## src/rtl/ijtc_repair_writer.sv

```systemverilog
// Write side of the indirect jump target cache: owns the GHR, repairs it from
// resolved-branch reports and drains queued table writes after a full-table invalidate.
module ijtc_repair_writer #(
    parameter int GHR_LEN    = 8,
    parameter int IDX_LEN    = 8,
    parameter int TAG_LEN    = 8,
    parameter int FIFO_DEPTH = 4
) (
    input  logic               clk,
    input  logic               rst,
    input  logic               rep_valid_i,
    output logic               rep_ready_o,
    input  logic [GHR_LEN-1:0] rep_checkpoint_i,
    input  logic [31:0]        rep_vaddr_i,
    input  logic               rep_take_i,
    input  logic               rep_indirect_i,
    input  logic [31:0]        rep_dest_i,
    input  logic               spec_valid_i,
    input  logic               spec_take_i,
    output logic [GHR_LEN-1:0] ghr_o,
    output logic               wr_en_o,
    input  logic               wr_ready_i,
    output logic [IDX_LEN-1:0] wr_idx_o,
    output logic [TAG_LEN-1:0] wr_tag_o,
    output logic [31:0]        wr_dest_o,
    output logic               wr_valid_o,
    output logic               busy_o
);

    localparam int PTR_W = (FIFO_DEPTH > 1) ? $clog2(FIFO_DEPTH) : 1;
    localparam int CNT_W = $clog2(FIFO_DEPTH) + 1;
    localparam logic [CNT_W-1:0] DEPTH_C = CNT_W'(FIFO_DEPTH);
    localparam logic [IDX_LEN-1:0] LAST_IDX = '1;

    typedef enum logic [1:0] {INIT, IDLE, WRITE} state_t;

    state_t             state, state_next;
    logic [IDX_LEN-1:0] init_cnt;
    logic [GHR_LEN-1:0] ghr;
    logic [PTR_W-1:0]   wr_ptr, rd_ptr;
    logic [CNT_W-1:0]   count;

    logic [IDX_LEN-1:0] fifo_idx  [FIFO_DEPTH];
    logic [TAG_LEN-1:0] fifo_tag  [FIFO_DEPTH];
    logic [31:0]        fifo_dest [FIFO_DEPTH];

    logic accept, push, pop;
    logic [IDX_LEN-1:0] new_idx;
    logic [TAG_LEN-1:0] new_tag;
    logic               unused_vaddr_bits;

    assign rep_ready_o = !rst && (count < DEPTH_C);
    assign accept      = rep_valid_i && rep_ready_o;
    assign push        = accept && rep_indirect_i && rep_take_i;
    assign pop         = !rst && (state == WRITE) && wr_ready_i;

    // Index uses the pre-branch history so it matches what the lookup side hashed.
    assign new_idx = rep_vaddr_i[IDX_LEN+1:2] ^ IDX_LEN'(rep_checkpoint_i);
    assign new_tag = rep_vaddr_i[IDX_LEN+TAG_LEN+1:IDX_LEN+2];
    assign unused_vaddr_bits = ^{rep_vaddr_i[1:0], rep_vaddr_i[31:IDX_LEN+TAG_LEN+2]};

    assign ghr_o = ghr;

    always_ff @(posedge clk) begin
        if (rst) begin
            ghr <= '0;
        end else if (accept) begin
            ghr <= {rep_checkpoint_i[GHR_LEN-2:0], rep_take_i};
        end else if (spec_valid_i) begin
            ghr <= {ghr[GHR_LEN-2:0], spec_take_i};
        end
    end

    always_ff @(posedge clk) begin
        if (rst) begin
            wr_ptr <= '0;
            rd_ptr <= '0;
            count  <= '0;
        end else begin
            if (push) wr_ptr <= wr_ptr + 1'b1;
            if (pop)  rd_ptr <= rd_ptr + 1'b1;
            case ({push, pop})
                2'b10:   count <= count + 1'b1;
                2'b01:   count <= count - 1'b1;
                default: count <= count;
            endcase
        end
    end

    always_ff @(posedge clk) begin
        if (push) begin
            fifo_idx[wr_ptr]  <= new_idx;
            fifo_tag[wr_ptr]  <= new_tag;
            fifo_dest[wr_ptr] <= rep_dest_i;
        end
    end

    always_ff @(posedge clk) begin
        if (rst) begin
            state    <= INIT;
            init_cnt <= '0;
        end else begin
            state <= state_next;
            if (state == INIT && wr_ready_i) init_cnt <= init_cnt + 1'b1;
        end
    end

    always_comb begin
        state_next = state;
        case (state)
            INIT:  if (wr_ready_i && init_cnt == LAST_IDX) state_next = IDLE;
            IDLE:  if (count != '0) state_next = WRITE;
            WRITE: begin
                // A push landing in the same cycle as the last pop keeps us writing.
                if (wr_ready_i && count == CNT_W'(1) && !push) state_next = IDLE;
            end
            default: state_next = INIT;
        endcase
    end

    always_comb begin
        wr_en_o    = 1'b0;
        wr_idx_o   = '0;
        wr_tag_o   = '0;
        wr_dest_o  = '0;
        wr_valid_o = 1'b0;
        busy_o     = rst || (state == INIT) || (count != '0);
        if (!rst) begin
            case (state)
                INIT: begin
                    wr_en_o  = 1'b1;
                    wr_idx_o = init_cnt;
                end
                WRITE: begin
                    wr_en_o    = 1'b1;
                    wr_idx_o   = fifo_idx[rd_ptr];
                    wr_tag_o   = fifo_tag[rd_ptr];
                    wr_dest_o  = fifo_dest[rd_ptr];
                    wr_valid_o = 1'b1;
                end
                default: ;
            endcase
        end
    end

endmodule

```

## config.mk

```make
export PLATFORM = asap7
export DESIGN_NAME = ijtc_repair_writer
export DESIGN_NICKNAME = d
export VERILOG_FILES = /design/src/rtl/ijtc_repair_writer.sv
export SDC_FILE = /design/constraint.sdc
export NUM_CORES = 1
export LEC_CHECK = 0
export BUFFER_PORTS_ARGS = -buffer_cell BUFx2_ASAP7_75t_R
export CAP_MARGIN = 30
export CORE_MARGIN = 1
export CORE_UTILIZATION = 38
export CORNER = TC
export DETAILED_ROUTE_END_ITERATION = 6
export PLACE_DENSITY_LB_ADDON = 0.15
export SYNTH_ARGS = -nofsm -noshare
export SYNTH_HDL_FRONTEND = slang
export SYNTH_SLANG_ARGS = --single-unit
```

## constraint.sdc

```tcl
# times in ps, capacitances in fF
create_clock -name clk -period 310 [get_ports clk]
set_input_delay 31 -clock clk [delete_from_list [all_inputs] [get_ports clk]]
set_output_delay 31 -clock clk [all_outputs]
set_load 5 [all_outputs]
```

## asap7_excerpts/config.mk

```make
# Some lines of asap7/config.mk
# A value set with ?= is a default, which the design's own settings replace.
export DONT_USE_CELLS          = *x1p*_ASAP7* *xp*_ASAP7*
export DONT_USE_CELLS          += SDF* ICG*
export MIN_ROUTING_LAYER       ?= M2
export MIN_CLK_ROUTING_LAYER   ?= M4
export MAX_ROUTING_LAYER       ?= M7
```

## asap7_excerpts/tech.lef

```lef
# Some lines of asap7/lef/asap7_tech_1x_201209.lef
LAYER M1
  TYPE ROUTING ;
  DIRECTION VERTICAL ;
  PITCH 0.036 ;
  WIDTH 0.018 ;
END M1
LAYER M2
  TYPE ROUTING ;
  DIRECTION HORIZONTAL ;
  WIDTH 0.018 ;
  PITCH 0.045 0.036 ;
END M2
LAYER M3
  TYPE ROUTING ;
  DIRECTION VERTICAL ;
  PITCH 0.036 ;
  WIDTH 0.018 ;
END M3
LAYER M4
  TYPE ROUTING ;
  DIRECTION HORIZONTAL ;
  PITCH 0.048 ;
  WIDTH 0.024 ;
END M4
LAYER M5
  TYPE ROUTING ;
  DIRECTION VERTICAL ;
  PITCH 0.048 ;
  WIDTH 0.024 ;
END M5
LAYER M6
  TYPE ROUTING ;
  DIRECTION HORIZONTAL ;
  PITCH 0.064 ;
  WIDTH 0.032 ;
END M6
LAYER M7
  TYPE ROUTING ;
  DIRECTION VERTICAL ;
  PITCH 0.064 ;
  WIDTH 0.032 ;
  TYPE ROUTING ;
  DIRECTION VERTICAL ;
END M7
# Some lines of asap7/lef/asap7sc7p5t_28_R_1x_220121a.lef
SITE asap7sc7p5t
  CLASS CORE ;
  SIZE 0.054 BY 0.270 ;
END asap7sc7p5t
```

## asap7_excerpts/setRC.tcl

```tcl
# Some lines of asap7/setRC.tcl
# Resistance in kohm and capacitance in fF, per um of wire. Final timing uses extracted values instead.
set_layer_rc -layer M2 -resistance 4.62311E-02 -capacitance 1.84542E-01
set_layer_rc -layer M3 -resistance 3.63251E-02 -capacitance 1.53955E-01
set_layer_rc -layer M4 -resistance 2.03083E-02 -capacitance 1.89434E-01
set_layer_rc -layer M5 -resistance 1.93005E-02 -capacitance 1.71593E-01
set_layer_rc -layer M6 -resistance 1.18619E-02 -capacitance 1.76146E-01
set_layer_rc -layer M7 -resistance 1.25311E-02 -capacitance 1.47030E-01
set_wire_rc -signal -resistance 3.23151E-02 -capacitance 1.73323E-01
set_wire_rc -clock -resistance 5.13971E-02 -capacitance 1.44549E-01
```

## asap7_excerpts/cells.lib

```liberty
/* An excerpt, not the whole library; the values are those that the flow read. It holds, for a
   selection of cell families, the type with the most total area after synthesis of run 1. Some
   cells of the worst setup path after layout of run 1 are included. Some of that path's arcs have
   their delay table, in full. Of an arc's conditions, only those that set its delay on the path are
   kept. Further tables are examples, with their first few index points only. All files have the
   units and conditions of the first. Everything else is left out. */
/* asap7/lib/NLDM/asap7sc7p5t_AO_RVT_TT_nldm_211120.lib.gz */
library (asap7sc7p5t_AO_RVT_TT_nldm_211120) {
  delay_model : table_lookup;
  capacitive_load_unit (1,ff);
  leakage_power_unit : "1pW";
  time_unit : "1ps";
  voltage_unit : "1V";
  input_threshold_pct_fall : 50;
  input_threshold_pct_rise : 50;
  nom_temperature : 25;
  nom_voltage : 0.7;
  output_threshold_pct_fall : 50;
  output_threshold_pct_rise : 50;
  slew_lower_threshold_pct_fall : 10;
  slew_lower_threshold_pct_rise : 10;
  slew_upper_threshold_pct_fall : 90;
  slew_upper_threshold_pct_rise : 90;
  operating_conditions (PVT_0P7V_25C) {
    process : 1;
    temperature : 25;
    voltage : 0.7;
  }
  lu_table_template (delay_template_7x7_x1) {
    variable_1 : input_net_transition;
    variable_2 : total_output_net_capacitance;
  }
  cell (AO21x1_ASAP7_75t_R) {
    area : 0.08748;
    pin (Y) {
      direction : output;
      function : "(A1 * A2) + (B)";
      timing () {
        related_pin : "B";
        timing_sense : positive_unate;
        timing_type : combinational;
        when : "(!A1 * A2)";
        cell_fall (delay_template_7x7_x1) {
          index_1 ("5, 10, 20, 40, 80, 160, 320");
          index_2 ("0.72, 1.44, 2.88, 5.76, 11.52, 23.04, 46.08");
          values ( \
            "20.81, 23.8612, 29.1279, 38.7999, 57.5879, 94.9455, 169.559", \
            "22.0584, 25.1099, 30.3734, 40.0511, 58.8442, 96.2096, 170.819", \
            "24.6174, 27.6486, 32.9208, 42.6057, 61.4042, 98.7667, 173.379", \
            "28.9417, 32.0751, 37.433, 47.1668, 65.987, 103.329, 177.942", \
            "35.149, 38.4277, 43.9538, 53.8348, 72.8262, 110.203, 184.794", \
            "44.1108, 47.6239, 53.3742, 63.4855, 82.4563, 120.003, 194.66", \
            "57.3373, 61.3034, 67.5283, 77.9373, 96.9572, 134.506, 209.271" \
          );
        }
      }
    }
    pin (A1) {
      direction : input;
      capacitance : 0.556025;
      rise_capacitance : 0.556025;
      fall_capacitance : 0.547479;
    }
    pin (A2) {
      direction : input;
      capacitance : 0.57002;
      rise_capacitance : 0.57002;
      fall_capacitance : 0.56961;
    }
    pin (B) {
      direction : input;
      capacitance : 0.570737;
      rise_capacitance : 0.56451;
      fall_capacitance : 0.570737;
    }
  }
}
/* asap7/lib/NLDM/asap7sc7p5t_INVBUF_RVT_TT_nldm_220122.lib.gz */
library (asap7sc7p5t_INVBUF_RVT_TT_nldm_211120) {
  lu_table_template (delay_template_7x7_x1) {
    variable_1 : input_net_transition;
    variable_2 : total_output_net_capacitance;
  }
  cell (BUFx6f_ASAP7_75t_R) {
    area : 0.1458;
    pin (Y) {
      direction : output;
      function : "A";
      timing () {
        related_pin : "A";
        timing_sense : positive_unate;
        timing_type : combinational;
        cell_fall (delay_template_7x7_x1) {
          index_1 ("5, 10, 20, 40, 80, 160, 320");
          index_2 ("2.88, 5.76, 11.52, 23.04, 46.08, 92.16, 184.32");
          values ( \
            "15.8558, 18.1043, 21.8641, 28.5753, 41.4033, 66.7055, 117.228", \
            "17.6858, 19.9362, 23.7036, 30.4251, 43.2495, 68.5685, 119.083", \
            "21.2604, 23.4789, 27.2467, 33.9522, 46.7578, 72.028, 122.543", \
            "27.2737, 29.6023, 33.501, 40.2615, 53.0502, 78.4474, 128.971", \
            "35.5785, 38.1133, 42.1747, 49.1103, 61.9839, 87.2891, 137.748", \
            "46.8189, 49.6562, 54.0969, 61.3466, 74.2953, 99.6163, 150.213", \
            "62.2754, 65.5446, 70.569, 78.3292, 91.6669, 116.761, 167" \
          );
        }
      }
    }
    pin (A) {
      direction : input;
      capacitance : 1.20287;
      rise_capacitance : 1.20169;
      fall_capacitance : 1.20287;
    }
  }
}
/* asap7/lib/NLDM/asap7sc7p5t_OA_RVT_TT_nldm_211120.lib.gz */
library (asap7sc7p5t_OA_RVT_TT_nldm_211120) {
  lu_table_template (delay_template_7x7_x1) {
    variable_1 : input_net_transition;
    variable_2 : total_output_net_capacitance;
  }
  cell (OA211x2_ASAP7_75t_R) {
    area : 0.11664;
    leakage_power () {
      value : 158.446;
    }
    pin (Y) {
      direction : output;
      function : "(A1 * B * C) + (A2 * B * C)";
      timing () {
        related_pin : "A2";
        timing_sense : positive_unate;
        timing_type : combinational;
        cell_fall (delay_template_7x7_x1) {
          index_1 ("5, 10, 20, 40, 80, 160, 320");
          index_2 ("1.44, 2.88, 5.76, 11.52, 23.04, 46.08, 92.16");
          values ( \
            "31.5578, 35.5282, 41.8861, 52.5695, 72.0952, 109.872, 184.95", \
            "32.887, 36.8456, 43.1907, 53.945, 73.4635, 111.245, 186.321", \
            "35.7935, 39.7477, 46.1009, 56.8596, 76.3913, 114.163, 189.254", \
            "42.454, 46.3592, 52.7151, 63.1819, 82.8913, 120.75, 195.743", \
            "53.2941, 57.3994, 63.9327, 74.7721, 94.315, 132.015, 206.982", \
            "68.507, 72.948, 79.8174, 90.9587, 110.754, 148.618, 223.711", \
            "90.3945, 95.163, 102.684, 114.278, 134.36, 172.45, 247.637" \
          );
        }
      }
    }
    pin (A1) {
      direction : input;
      capacitance : 0.488092;
      rise_capacitance : 0.483123;
      fall_capacitance : 0.488092;
    }
    pin (A2) {
      direction : input;
      capacitance : 0.516908;
      rise_capacitance : 0.516651;
      fall_capacitance : 0.516908;
    }
    pin (B) {
      direction : input;
      capacitance : 0.393812;
      rise_capacitance : 0.393812;
      fall_capacitance : 0.387549;
    }
    pin (C) {
      direction : input;
      capacitance : 0.404454;
      rise_capacitance : 0.404454;
      fall_capacitance : 0.395856;
    }
  }
}
/* asap7/lib/NLDM/asap7sc7p5t_SEQ_RVT_TT_nldm_220123.lib */
library (asap7sc7p5t_SEQ_RVT_TT_nldm_220123) {
  power_lut_template (passive_power_template_7x1) {
    variable_1 : input_transition_time;
  }
  cell (DFFHQNx1_ASAP7_75t_R) {
    area : 0.2916;
    leakage_power () {
      value : 229.737;
    }
    pin (QN) {
      direction : output;
      function : "IQN";
    }
    pin (CLK) {
      direction : input;
      capacitance : 0.474736;
      rise_capacitance : 0.474467;
      fall_capacitance : 0.474736;
      internal_power () {
        when : "(!D * !QN)";
        fall_power (passive_power_template_7x1) {
          index_1 ("5, 10");
          values ( \
            "0.573837, 0.570405" \
          );
        }
      }
    }
    pin (D) {
      direction : input;
      capacitance : 0.558822;
      rise_capacitance : 0.558822;
      fall_capacitance : 0.555706;
    }
    ff (IQN,IQNN) {
      clocked_on : "CLK";
      next_state : "!D";
    }
  }
}
/* asap7/lib/NLDM/asap7sc7p5t_SIMPLE_RVT_TT_nldm_211120.lib.gz */
library (asap7sc7p5t_SIMPLE_RVT_TT_nldm_211120) {
  cell (NAND2x1_ASAP7_75t_R) {
    area : 0.08748;
    leakage_power () {
      value : 91.2355;
    }
    pin (Y) {
      direction : output;
      function : "(!A) + (!B)";
    }
    pin (A) {
      direction : input;
      capacitance : 0.990183;
      rise_capacitance : 0.990183;
      fall_capacitance : 0.953971;
    }
    pin (B) {
      direction : input;
      capacitance : 0.990331;
      rise_capacitance : 0.988843;
      fall_capacitance : 0.990331;
    }
  }
}
```

# == After elaboration in Yosys (flattened, before gate mapping) ==
# Memory sizes are Yosys's and may differ from the RTL's. A register that Yosys moved wholly into a read port is not among the register bits.
# Index checks and enable logic that the tools add are counted.
# word_totals
mem_bits_rw,192
output_inout_bits,60
n_memories,3
ff_bits,25
# memory_table
memory,words,word_bits,read_ports,rd_ports_with_merged_regs,write_ports,line_no,rtl
fifo_dest,4,32,1,1,1,45,logic [31:0] fifo_dest [FIFO_DEPTH];
fifo_idx,4,8,1,1,1,43,logic [IDX_LEN-1:0] fifo_idx [FIFO_DEPTH];
fifo_tag,4,8,1,1,1,44,logic [TAG_LEN-1:0] fifo_tag [FIFO_DEPTH];
# op_classes
reduce_logical,20
add_sub_neg,5
n_lt_le_gt_ge,1
eq_ne,9
n_mux,25
n_bitwise,1
# ops
cell,count
32-bit 2-to-1 mux,2
8-bit 2-to-1 mux,5
2-bit 2-to-1 mux,9
8-bit one-hot mux with 2 select lines,1
1-bit logical AND,10
8-bit by 1-bit adder with 8-bit output (second input constant),1
8-bit equality test (second input constant),1
8-bit XOR,1
1-bit 2-to-1 mux,6
2-bit one-hot mux with 3 select lines,1
3-bit one-hot mux with 2 select lines,1
2-bit by 1-bit adder with 2-bit output (second input constant),2
2-bit by 1-bit equality test with 1-bit output (second input constant),2
2-bit equality test (second input constant),2
2-bit by 1-bit inequality test with 1-bit output (second input constant),2
2-bit nonzero test,2
3-bit by 1-bit adder with 3-bit output (second input constant),1
3-bit by 1-bit equality test with 1-bit output (second input constant),1
3-bit < comparator (second input constant),1
3-bit AND reduction,1
3-bit nonzero test,1
3-bit by 1-bit subtractor with 3-bit output (second input constant),1
1-bit logical NOT,2
2-bit logical NOT,1
other kinds (3),4

# == Longest topological paths before layout ==
# Gate-level depths: netlist of run 1.
# depth
word_depth,9
mapped_depth,8

# == Least setup slack after synthesis of run 1 ==
# OpenSTA, ideal clock, no wires.
# synth_timing
kind,flip-flop to flip-flop
start,reg count[2]
end,mem fifo_idx[2][0]
arrival_ps,244.4
period_less_slack_ps,265.2
path_buffers,2
path_slack_ps,44.8
setup_ps,20.8
stages_incl_launch_ff,7
t_required_ps,289.2
path_cell_list,DFFHQNx1 -> INVx1 -> OR5x1 -> OR3x1 -> BUFx6f -> BUFx12f -> AOI21x1
# synth_via
elab_chain_len,7
# synth_rtl
item,line_no,rtl
from (decl),41,logic [CNT_W-1:0] count;
from (signal assigned),83,2'b10: count <= count + 1'b1;
from (signal assigned),84,2'b01: count <= count - 1'b1;
from (signal assigned),85,default: count <= count;
3-bit < comparator,52,assign rep_ready_o = !rst && (count < DEPTH_C);
1-bit logical AND,52,
1-bit logical AND,53,assign accept = rep_valid_i && rep_ready_o;
1-bit logical AND (2 in series),54,assign push = accept && rep_indirect_i && rep_take_i;
1-bit 2-to-1 mux,91,if (push) begin
1-bit 2-to-1 mux (not written as such),92,fifo_idx[wr_ptr] <= new_idx;
to (decl),43,
# No other way between the ends.

# == The excerpt's cells in the synthesized netlist of run 1 ==
# synth_cell_usage
lib_cell,count,area_um2
DFFHQNx1,219,63.860
OA211x2,104,12.131
NAND2x1,128,11.197
AO21x1,91,7.961
BUFx6f,15,2.187
types not in the excerpt (24),621,55.375
all cells,1178,152.711

# == Worst setup path after layout of run 1, arc by arc ==
# Extracted parasitics: loads include the wires, and delays are computed at the effective capacitance, not at the whole load.
# layout_path_start
kind,flip-flop to output port
launch_clock_arrival_ps,100.9
# layout_path_arcs
lib_cell,pins,edge_in_out,wire_delay_in_ps,in_slew_ps,load_cap_fF,arc_delay_ps
DFFHQNx3,CLK -> QN,rise -> fall,0.0,15.3,4.60,78.5
BUFx6f,A -> Y,fall -> fall,0.3,37.7,7.09,29.0
BUFx12f,A -> Y,fall -> fall,2.2,16.2,12.36,22.5
OA211x2,A2 -> Y,fall -> fall,1.0,13.7,0.62,31.7
AO21x1,B -> Y,fall -> fall,0.0,12.6,1.35,25.3
OA211x2,A2 -> Y,fall -> fall,0.3,14.4,1.79,35.0
BUFx6f,A -> Y,fall -> fall,0.3,16.8,5.12,21.6
# layout_capture
arrival_ps,349.2
t_required_ps,279.0
path_slack_ps,-70.2

==> results of run 1 <==
## per-layer routing
metal  routed length, um  global-route usage [%]
M6                     0                       0
M3                  1630                    17.3
M2                  1430                    19.6
M7                     0                       0
M4                   255                    2.06
M5                    85                    1.65
## synthesized netlist by cell type
| library cell | number | area share (%) |
|---|---|---|
| INVx1_ASAP7_75t_R | 117 | 3.4 |
| BUFx3_ASAP7_75t_R | 7 | 0.40 |
| OR3x1_ASAP7_75t_R | 12 | 0.69 |
| AND5x1_ASAP7_75t_R | 1 | 0.076 |
| INVx6_ASAP7_75t_R | 1 | 0.076 |
| AND3x1_ASAP7_75t_R | 18 | 1.0 |
| OAI21x1_ASAP7_75t_R | 3 | 0.23 |
| AND2x2_ASAP7_75t_R | 111 | 6.4 |
| OR2x2_ASAP7_75t_R | 3 | 0.17 |
| AO32x1_ASAP7_75t_R | 1 | 0.076 |
| AND4x1_ASAP7_75t_R | 1 | 0.067 |
| AOI211x1_ASAP7_75t_R | 1 | 0.11 |
| AO21x1_ASAP7_75t_R | 91 | 5.2 |
| NAND3x1_ASAP7_75t_R | 1 | 0.11 |
| OA211x2_ASAP7_75t_R | 104 | 7.9 |
| OR5x1_ASAP7_75t_R | 1 | 0.076 |
| DFFHQNx1_ASAP7_75t_R | 219 | 42 |
| OR4x1_ASAP7_75t_R | 7 | 0.47 |
| XOR2x2_ASAP7_75t_R | 1 | 0.11 |
| AOI21x1_ASAP7_75t_R | 18 | 1.4 |
| BUFx2_ASAP7_75t_R | 49 | 2.3 |
| NOR2x1_ASAP7_75t_R | 89 | 5.1 |
| BUFx6f_ASAP7_75t_R | 15 | 1.4 |
| NAND2x1_ASAP7_75t_R | 128 | 7.3 |
| OA21x2_ASAP7_75t_R | 57 | 3.8 |
| XNOR2x2_ASAP7_75t_R | 13 | 1.4 |
| AND5x2_ASAP7_75t_R | 1 | 0.19 |
| BUFx12f_ASAP7_75t_R | 14 | 2.4 |
| AO21x2_ASAP7_75t_R | 94 | 6.3 |
## worst max-delay path: cells and delay by family (launching register included)
family	cells	cell delay, ps
buffers and inverters	3	73
AOI/OAI and AO/OA	3	92
DFF	1	79
## stage by stage
stage | std cells | TNS, ps | setup WS, ps | utilization, %
finish | 1688 | -2924 | -70.2 | 48.7
detailed placement | 1401 | 0 | 15.5 | 40.8
floorplan | 1178 | 0 | 44.8 | -
global placement | 1401 | 0 | 16.1 | 40.8
CTS | 1679 | -3140 | -74.6 | 48.2
global route | 1688 | -3656 | -84.5 | 48.7
## cell usage in the layout (no fill, tap or decap), drive strengths merged
cell type,netlist,routed
OR2,3,3
XOR2,1,1
OA211,104,104
DFFHQN,219,219
INV,118,120
OR3,12,12
AOI21,18,18
OA21,57,57
BUF,85,447
NAND2,128,128
OR5,1,1
XNOR2,13,13
NAND3,1,1
OR4,7,7
AOI211,1,1
OAI21,3,3
NOR2,89,89
AND5,2,2
AND2,111,111
AND4,1,1
AO32,1,1
AO21,185,185
AND3,18,18
## final timing paths
| path | slack [ps] | to |
|---|---|---|
| setup / recovery | -70 | wr_idx_o[0] |
| setup reg to reg | 6 | fifo_dest[3][17]$_DFFE_PP_ |
| hold reg to reg | 54 | fifo_idx[1][7]$_DFFE_PP_ |
| hold / removal | 8 | ghr_o[0]$_SDFFE_PP0P_ |
## final cells by class
cell class | count | area share [%]
multi-input combinational | 756 | 38.6
sequential | 219 | 33.3
timing repair buffer | 398 | 19.3
clock buffer | 49 | 3.70
inverter | 118 | 2.75
tap | 146 | 2.22
clock inverter | 2 | 0.0760
## state kept, by name (all words and copies together) (netlist names), named ones only
register   count
fifo_tag      32
fifo_idx      32
fifo_dest    128
count          3
wr_ptr         2
ghr_o          8
init_cnt       8
state          2
rd_ptr         2
## cells by family after synthesis
kind of cell,after synthesis
compound gates,369
xor+xnor,14
buf+inv,203
flops,219
simple gates,373
## power by group
| group | leakage, nW | internal, W | total [W] | switching [W] |
|---|---|---|---|---|
| Clock | 9.41 | 0.000419 | 0.000733 | 0.000314 |
| Sequential | 48.8 | 0.000986 | 0.00105 | 0.0000685 |
| Combinational | 156 | 0.000269 | 0.000418 | 0.000148 |
## what timing repair did
item	CTS	global route
gates resized for setup	159	33
setup buffers	16	1
hold endpoints to repair	218	7
pin swaps	7	7
setup endpoints to repair	50	50
hold buffers	204	7
gates cloned	7	3
==> impl_results.rst, run 1 <==
.. list-table::
   :header-rows: 1

   * - Metric
     - Value
   * - Result of the run
     - finished, violations left
   * - Failing checks
     - setup timing
   * - Height of the die
     - 22.0 um
   * - Simple-gate share of the synthesized area
     - 21.7%
   * - DR DRC count
     - 0
   * - Initial DRT Pass Iterations
     - 7
   * - Dominant combinational cell family by area after synthesis
     - compound AO/OA/AOI/OAI gates
   * - Rel. slew slack
     - around 67%
   * - Shortest clock period the worst path allows after layout
     - between 300 and 400 ps
   * - Number of global-route vias before repair
     - about 11,000
   * - Area fraction in compound gates after synthesis
     - between 20 and 30%
   * - Critical Path Slowest Stage Cell
     - DFFHQNx3_ASAP7_75t_R
   * - RePlAce Congestion
     - 0.530
   * - Cell area after placement
     - approximately 160 um2
   * - DRC violation total after the first TritonRoute iteration
     - around 190
   * - Cell area after synthesis
     - about 150 um2
   * - Core ar.
     - approximately 400 um2
   * - Syn Area/Cell
     - between 0.1 and 0.15 um2
   * - Post-route worst hold slack
     - around 8.5 ps
   * - Global-route wire length before repair
     - around 5300 um
   * - Required time reported for the critical path endpoint
     - 279 ps
   * - Number of H-tree levels
     - 1
   * - Worst hold path cell count
     - 4
   * - CTS tree
     - built
   * - Post-synthesis sequential area ratio
     - between 40% and 50%
   * - Number of buffers added by the clock tree synthesis step
     - 28
   * - Nets in the synthesized netlist
     - roughly 1,300
   * - Number of warnings issued by yosys
     - 1
   * - ANT cells
     - 0
   * - Data arrival time of the worst path
     - ~350 ps
   * - Avg WL per Cell
     - 2.01 um
   * - XOR/XNOR share of the synthesized area
     - under 10%
   * - Unrepaired setup endpoints after global routing
     - yes
   * - Clock-pin slew on the worst setup and hold paths
     - 15 ps
   * - Hold Fails Final Rpt
     - 0
   * - Worst Slack Setup Final
     - -70.2 ps
   * - Storage element area
     - 63.9 um2
   * - Worst-Margin Slew
     - approximately 110 ps
   * - Pin count of the biggest net entering global routing
     - approximately 50
   * - Clock Tree Buf Depth
     - 3
   * - TritonCTS sink count
     - about 220
   * - Max incr delay on CP
     - just under 80 ps
   * - Area of the multi-input gates
     - between 70 and 80 um2
   * - Post-synthesis adder-cell area fraction
     - 0%
   * - Number of max-slew violations in the final report
     - 0
   * - Number of buffers inserted by port buffering
     - between 100 and 150
   * - Via density per instance
     - 6.55
   * - Total length of routed wires
     - between 3000 and 4000 um
   * - Power, Total
     - approximately 0.0022 W
   * - Fillers
     - a little over 2,000
   * - Finished Cell Area
     - between 150 and 200 um2
   * - Number of setup violations in the final report
     - 49
   * - Number of nets with antenna violations after detailed routing
     - 0
   * - Maximum clock rate
     - ~2600 MHz
   * - Path type of the worst min-delay path
     - in -> reg
   * - Worst-path cell chain
     - BUFx6f -> BUFx12f -> OA211x2 -> AO21x1 -> OA211x2 -> BUFx6f
   * - Number of standard cells after synthesis
     - approximately 1,200
   * - I/O pin total
     - 140
   * - Die X-Extent
     - around 22 um
   * - Clock root buffer master
     - BUFx4_ASAP7_75t_R
   * - Static power due to leakage
     - about 210 nW
   * - Clk Latency, worst-skew pair
     - between 100 and 150 ps
   * - Number of different library cells in the post-synthesis netlist
     - 29
   * - Period utilisation layout
     - 123%
   * - Worst setup skew after layout
     - between 8 and 9 ps
   * - Layout cell share with drive strength beyond 1
     - 55.0%
   * - Residual overflow from global routing
     - 0
   * - Post-synthesis sequential element count
     - about 220
   * - Worst setup path class
     - reg -> out
   * - Vias
     - roughly 11,000
   * - Crit path launch type
     - flop
   * - Final net count
     - between 1,500 and 2,000
   * - Type of destination of the critical path
     - output pin
   * - Total track usage
     - roughly 8.4%
   * - Final HPWL from detailed placement
     - roughly 2000 um
   * - Highest net fanout along the worst path
     - 8
   * - Power per cell area
     - about 11,000 nW/um2
   * - Largest vdd supply drop
     - between 3 and 4 mV
   * - Start of the worst register-to-register path
     - count[2]$_SDFFE_PP0P_
   * - Max cap viols
     - 0
   * - Starting utilization of the core area
     - between 30 and 40%
   * - Total die area
     - 486 um2
   * - Area Overhead vs Synth
     - 25.7%
   * - R2R depth
     - 5
   * - Site Rows
     - 73
   * - Launch instance of the worst min-delay path
     - spec_valid_i
Note: power is estimated with default switching activity, not from simulation.
==> run 2: changes to the inputs <==
Settings changed: CORE_UTILIZATION 38 to 58.
==> impl_results.rst, run 2 (synthesized netlist as in run 1, its figures left out) <==
.. list-table::
   :header-rows: 1

   * - Metric
     - Value
   * - Maximum clock rate
     - between 2000 and 3000 MHz
   * - Die X-Extent
     - 18.2 um
   * - Critical Path Slowest Stage Cell
     - DFFHQNx3_ASAP7_75t_R
   * - Worst-Margin Slew
     - between 80 and 90 ps
   * - Final net count
     - around 1,600
   * - Max cap viols
     - 0
   * - Unrepaired setup endpoints after global routing
     - yes
   * - Type of destination of the critical path
     - output pin
   * - DRC violation total after the first TritonRoute iteration
     - roughly 260
   * - Shortest clock period the worst path allows after layout
     - between 300 and 400 ps
   * - Initial DRT Pass Iterations
     - 3
   * - Start of the worst register-to-register path
     - count[2]$_SDFFE_PP0P_
   * - Path type of the worst min-delay path
     - in -> reg
   * - Worst-path cell chain
     - BUFx6f -> BUFx12f -> BUFx12f -> OA211x2 -> OA21x2 -> BUFx6f
   * - I/O pin total
     - between 100 and 150
   * - Pin count of the biggest net entering global routing
     - 51
   * - Result of the run
     - finished, violations left
   * - Number of nets with antenna violations after detailed routing
     - 0
   * - Layout cell share with drive strength beyond 1
     - a little over half
   * - ANT cells
     - 0
   * - Worst Slack Setup Final
     - -61.8 ps
   * - Most flop-heavy register
     - fifo_dest
   * - CTS tree
     - built
   * - Clock-pin slew on the worst setup and hold paths
     - approximately 16 ps
   * - Most frequent cells in the layout
     - BUFx2_ASAP7_75t_R (285), DFFHQNx1_ASAP7_75t_R (216), NAND2x1_ASAP7_75t_R (122), INVx1_ASAP7_75t_R (115), AND2x2_ASAP7_75t_R (110)
   * - Final HPWL from detailed placement
     - roughly 1800 um
   * - Most common library cell in the layout ignoring fill and taps
     - BUFx2_ASAP7_75t_R
   * - Largest vdd supply drop
     - approximately 6.4 mV
   * - Failing checks
     - setup timing
   * - Hold Fails Final Rpt
     - 0
   * - Number of setup violations in the final report
     - slightly below 50
   * - Rel. slew slack
     - between 70% and 80%
   * - Worst setup path class
     - reg -> out
   * - Period utilisation layout
     - 120%
   * - TritonCTS sink count
     - between 200 and 250
   * - Number of buffers inserted by port buffering
     - ~120
   * - Height of the die
     - between 15 and 20 um
   * - Power per cell area
     - around 11,000 nW/um2
   * - DR DRC count
     - 0
   * - Number of H-tree levels
     - 1
   * - Via density per instance
     - just under 7
   * - Clock root buffer master
     - BUFx4_ASAP7_75t_R
   * - Area Overhead vs Synth
     - 22.8%
   * - Total length of routed wires
     - between 3000 and 4000 um
   * - Residual overflow from global routing
     - 0
   * - Crit path launch type
     - flop
   * - Core ar.
     - between 200 and 300 um2
   * - RePlAce Congestion
     - roughly 0.55
   * - Starting utilization of the core area
     - 59.2%
   * - Power, Total
     - 0.00210 W
   * - Launch instance of the worst min-delay path
     - rep_checkpoint_i[6]
   * - Registers with the highest flip-flop counts
     - fifo_dest: 128 flops, fifo_idx: 32 flops, fifo_tag: 32 flops
   * - Clock Tree Buf Depth
     - 3
   * - Core utilization of the finished layout
     - 72.7%
   * - Worst setup skew after layout
     - between 6 and 7 ps
   * - Number of global-route vias before repair
     - 10,400
   * - Global-route wire length before repair
     - ~4800 um
   * - Total track usage
     - between 10% and 20%
   * - Required time reported for the critical path endpoint
     - between 200 and 300 ps
   * - Total die area
     - around 330 um2
   * - Number of max-slew violations in the final report
     - 0
   * - Number of buffers added by the clock tree synthesis step
     - 26
   * - Avg WL per Cell
     - ~1.9 um
   * - Site Rows
     - 59
   * - Vias
     - ~11,000
   * - Static power due to leakage
     - 208 nW
   * - Highest net fanout along the worst path
     - 23
   * - Clk Latency, worst-skew pair
     - 96 ps
   * - Max FFs per register
     - 128
   * - Setup Total Neg Slack
     - -2531 ps
   * - Max incr delay on CP
     - ~74 ps
   * - Fillers
     - between 1,000 and 1,500
   * - Data arrival time of the worst path
     - ~340 ps
## run 2: cell types whose count changed in the layout (fill, tap and decap cells not counted), moves of 2 or more
cell	change
BUFx10_ASAP7_75t_R	-2
BUFx12f_ASAP7_75t_R	-2
BUFx2_ASAP7_75t_R	-7
BUFx3_ASAP7_75t_R	+3
BUFx4f_ASAP7_75t_R	-14
BUFx6f_ASAP7_75t_R	-6
INVx3_ASAP7_75t_R	-2
## run 2: what timing repair did
| action | CTS | global route |
|---|---|---|
| gates resized for setup | 148 | 37 |
| setup buffers | 11 | 4 |
| gates cloned | 5 | 3 |
| endpoints found under the setup margin | 50 | 63 |
| hold endpoints to repair | 207 | 2 |
| pin swaps | 4 | 2 |
| hold buffers | 200 | 2 |
## run 2: layout make-up
type	count	area [um2]	share of cell area, %
sequential	219	63.9	34.1
inverter	118	5.26	2.81
timing repair buffer	379	35.0	18.7
multi-input combinational	756	74.0	39.5
tap	118	3.44	1.83
clock buffer	42	5.95	3.17
## run 2: through the flow
step | cells | hold slack [ps] | setup slack, ps | instance area, um2
finish | 1632 | 7.15 | -61.8 | 188
global route | 1632 | 2.72 | -70.7 | 188
CTS | 1624 | 1.10 | -59.8 | 185
detailed placement | 1367 | 54.9 | 25.6 | 159
global placement | 1367 | 54.4 | 25.2 | 159
floorplan | 1178 | 39.2 | 44.8 | 153
## run 2: power breakdown
part | switching (W) | total, W | internal, W
Combinational | 0.000147 | 0.000416 | 0.000269
Sequential | 0.0000692 | 0.00106 | 0.000986
Clock | 0.000283 | 0.000631 | 0.000348
Total | 0.000499 | 0.00210 | 0.00160
## run 2: final timing paths
kind / endpoint / depth (start not counted) / slack [ps]
min reg2reg: fifo_idx[2][1]$_DFFE_PP_ / 1 / 55
min: fifo_idx[0][6]$_DFFE_PP_ / 5 / 7
max reg2reg: fifo_dest[0][11]$_DFFE_PP_ / 7 / 5
max: wr_dest_o[14] / 6 / -62
## run 2: critical path, delay by kind of cell, from the launching register on
family,cells,cell delay (ps)
flip-flops,1,74
AO/OA/AOI/OAI,2,65
buffers and inverters,4,91
## run 2: per-layer routing
layer,GRT usage (%),vias up,share of wire [%],wire [um]
M7,0,-,0,0
M3,24.0,573,50,1540
M2,24.3,6003,38,1170
M1,-,4519,-,-
M6,0,0,0,0
M5,2.11,0,2.9,88
M4,2.22,108,8.4,257
==> run 3: changes to the inputs <==
Settings changed: PLACE_DENSITY from default to 0.81, PLACE_DENSITY_LB_ADDON 0.15 to default.
==> impl_results.rst, run 3 (synthesized netlist as in run 1, its figures left out) <==
.. list-table::
   :header-rows: 1

   * - Metric
     - Value
   * - CTS tree
     - built
   * - Worst setup skew after layout
     - around 6.4 ps
   * - Most common library cell in the layout ignoring fill and taps
     - BUFx2_ASAP7_75t_R
   * - Total track usage
     - around 11%
   * - Required time reported for the critical path endpoint
     - between 200 and 300 ps
   * - Total die area
     - ~330 um2
   * - Core utilization of the finished layout
     - 72.5%
   * - Worst-Margin Slew
     - ~90 ps
   * - Number of H-tree levels
     - 1
   * - Hold Fails Final Rpt
     - 0
   * - Capture endpoint of the worst hold path
     - fifo_idx[0][0]$_DFFE_PP_
   * - Maximum clock rate
     - ~2700 MHz
   * - Clock root buffer master
     - BUFx4_ASAP7_75t_R
   * - Die X-Extent
     - approximately 18 um
   * - Power, Total
     - around 0.0021 W
   * - Largest vdd supply drop
     - 6.10 mV
   * - Max cap viols
     - 0
   * - Layout cell share with drive strength beyond 1
     - between 50% and 60%
   * - Global-route wire length before repair
     - just under 5000 um
   * - Max FFs per register
     - ~130
   * - Via density per instance
     - 6.85
   * - Clk Latency, worst-skew pair
     - between 90 and 100 ps
   * - Most frequent cells in the layout
     - BUFx2_ASAP7_75t_R (291), DFFHQNx1_ASAP7_75t_R (216), NAND2x1_ASAP7_75t_R (128), INVx1_ASAP7_75t_R (114), AND2x2_ASAP7_75t_R (110)
   * - Area Overhead vs Synth
     - 22.6%
   * - Site Rows
     - 59
   * - Initial DRT Pass Iterations
     - 4
   * - Final net count
     - between 1,500 and 2,000
   * - Data arrival time of the worst path
     - between 300 and 400 ps
   * - Vias
     - approximately 11,000
   * - Starting utilization of the core area
     - 59.2%
   * - Most flop-heavy register
     - fifo_dest
   * - Failing checks
     - setup timing
   * - Setup Total Neg Slack
     - -2363 ps
   * - Highest net fanout along the worst path
     - 4
   * - Total instance count after detailed placement
     - about 1,400
   * - Clock Tree Buf Depth
     - 3
   * - Final HPWL from detailed placement
     - about 1800 um
   * - Number of max-slew violations in the final report
     - 0
   * - Worst setup path class
     - reg -> out
   * - Unrepaired setup endpoints after global routing
     - yes
   * - Clock-pin slew on the worst setup and hold paths
     - ~16 ps
   * - Result of the run
     - finished, violations left
   * - Number of setup violations in the final report
     - 49
   * - Number of nets with antenna violations after detailed routing
     - 0
   * - Core ar.
     - around 260 um2
   * - Shortest clock period the worst path allows after layout
     - 368 ps
   * - Period utilisation layout
     - 119%
   * - Height of the die
     - about 18 um
   * - Non-filler cells, final
     - 1,639
   * - Static power due to leakage
     - 206 nW
   * - Residual overflow from global routing
     - 0
   * - Rel. slew slack
     - between 70% and 80%
   * - Type of destination of the critical path
     - output pin
   * - Worst R2R End
     - fifo_dest[0][16]$_DFFE_PP_
   * - I/O pin total
     - 140
   * - Total length of routed wires
     - between 3000 and 4000 um
   * - Path type of the worst min-delay path
     - in -> reg
   * - Avg WL per Cell
     - roughly 1.9 um
   * - Number of global-route vias before repair
     - 10,700
   * - ANT cells
     - 0
   * - Power per cell area
     - roughly 11,000 nW/um2
   * - DRC violation total after the first TritonRoute iteration
     - about 260
   * - Pin count of the biggest net entering global routing
     - between 60 and 70
   * - Registers with the highest flip-flop counts
     - fifo_dest: 128 flops, fifo_idx: 32 flops, fifo_tag: 32 flops
   * - TritonCTS sink count
     - 219
   * - Worst Slack Setup Final
     - -57.7 ps
   * - RePlAce Congestion
     - 0.543
   * - Number of buffers inserted by port buffering
     - about 120
   * - R2R depth
     - 6
   * - Launch instance of the worst min-delay path
     - rep_vaddr_i[2]
   * - Start of the worst register-to-register path
     - count[2]$_SDFFE_PP0P_
   * - Reg2reg setup slack
     - 11 ps
   * - Worst hold path cell count
     - 5
   * - Crit path launch type
     - flop
   * - DR DRC count
     - 0
   * - Number of buffers added by the clock tree synthesis step
     - 26
   * - Setup slack after placement
     - around 26 ps
==> run 3: cell types whose count changed in the layout (fill, tap and decap cells not counted), sizes merged <==
cell / before / now
BUF: 421 / 428
==> run 3: how the worst max path moves through the flow <==
stage | slack [ps] | end | start
CTS | -59 | wr_idx_o[0] | flop
detailed placement | 26 | wr_dest_o[10] | flop
floorplan | 45 | fifo_idx[2][0]$_DFFE_PP_ | count[2]$_SDFFE_PP0P_
global placement | 26 | wr_dest_o[10] | flop
finish | -58 | wr_idx_o[5] | flop
global route | -70 | wr_idx_o[6] | flop
==> run 3: final cells by class <==
type / count / area, um2
inverter: 118 / 5.28
timing repair buffer: 381 / 34.5
clock buffer: 47 / 6.36
fill: 1249 / 70.9
multi-input combinational: 756 / 73.6
tap: 118 / 3.44
sequential: 219 / 63.9
==> run 3: per-stage QoR <==
| stage | cell area [um2] | hold slack (ps) |
|---|---|---|
| global route | 187 | 1.95 |
| CTS | 184 | 0.482 |
| detailed placement | 159 | 54.9 |
| global placement | 159 | 54.4 |
| floorplan | 153 | 39.2 |
| finish | 187 | 6.34 |
==> run 3: what timing repair did <==
action | in CTS | in global routing
endpoints found under the setup margin | 50 | 50
setup buffers | 13 | 6
hold endpoints to repair | 206 | 5
hold buffers | 199 | 3
cloned | 1 | 1
gates resized for setup | 88 | 82
pin swaps | 3 | 2
==> run 3: power by group <==
group	internal [W]	leakage (nW)	switching (W)	total, W
combinational	0.000266	149	0.000149	0.000415
sequential	0.000986	48.8	0.0000682	0.00105
clock	0.000369	8.13	0.000289	0.000658
==> run 3: worst max-delay path, cell delays in order (launching register included) <==
cell and delay [ps]:
DFFHQNx2_ASAP7_75t_R 74, INVx2_ASAP7_75t_R 23, BUFx3_ASAP7_75t_R 24, OA211x2_ASAP7_75t_R 36
AO21x1_ASAP7_75t_R 27, OA211x2_ASAP7_75t_R 34, BUFx6f_ASAP7_75t_R 21
==> run 3: per-layer routing <==
layer / global-route usage, % / share of wire [%] / wire (um) / up-vias
M1: - / - / - / 4528
M2: 24.0 / 36 / 1100 / 5987
M3: 24.6 / 51 / 1570 / 601
M4: 2.48 / 9.6 / 294 / 116
M5: 2.24 / 3.2 / 98 / 0
M6: 0 / 0 / 0 / 0
M7: 0 / 0 / 0 / -
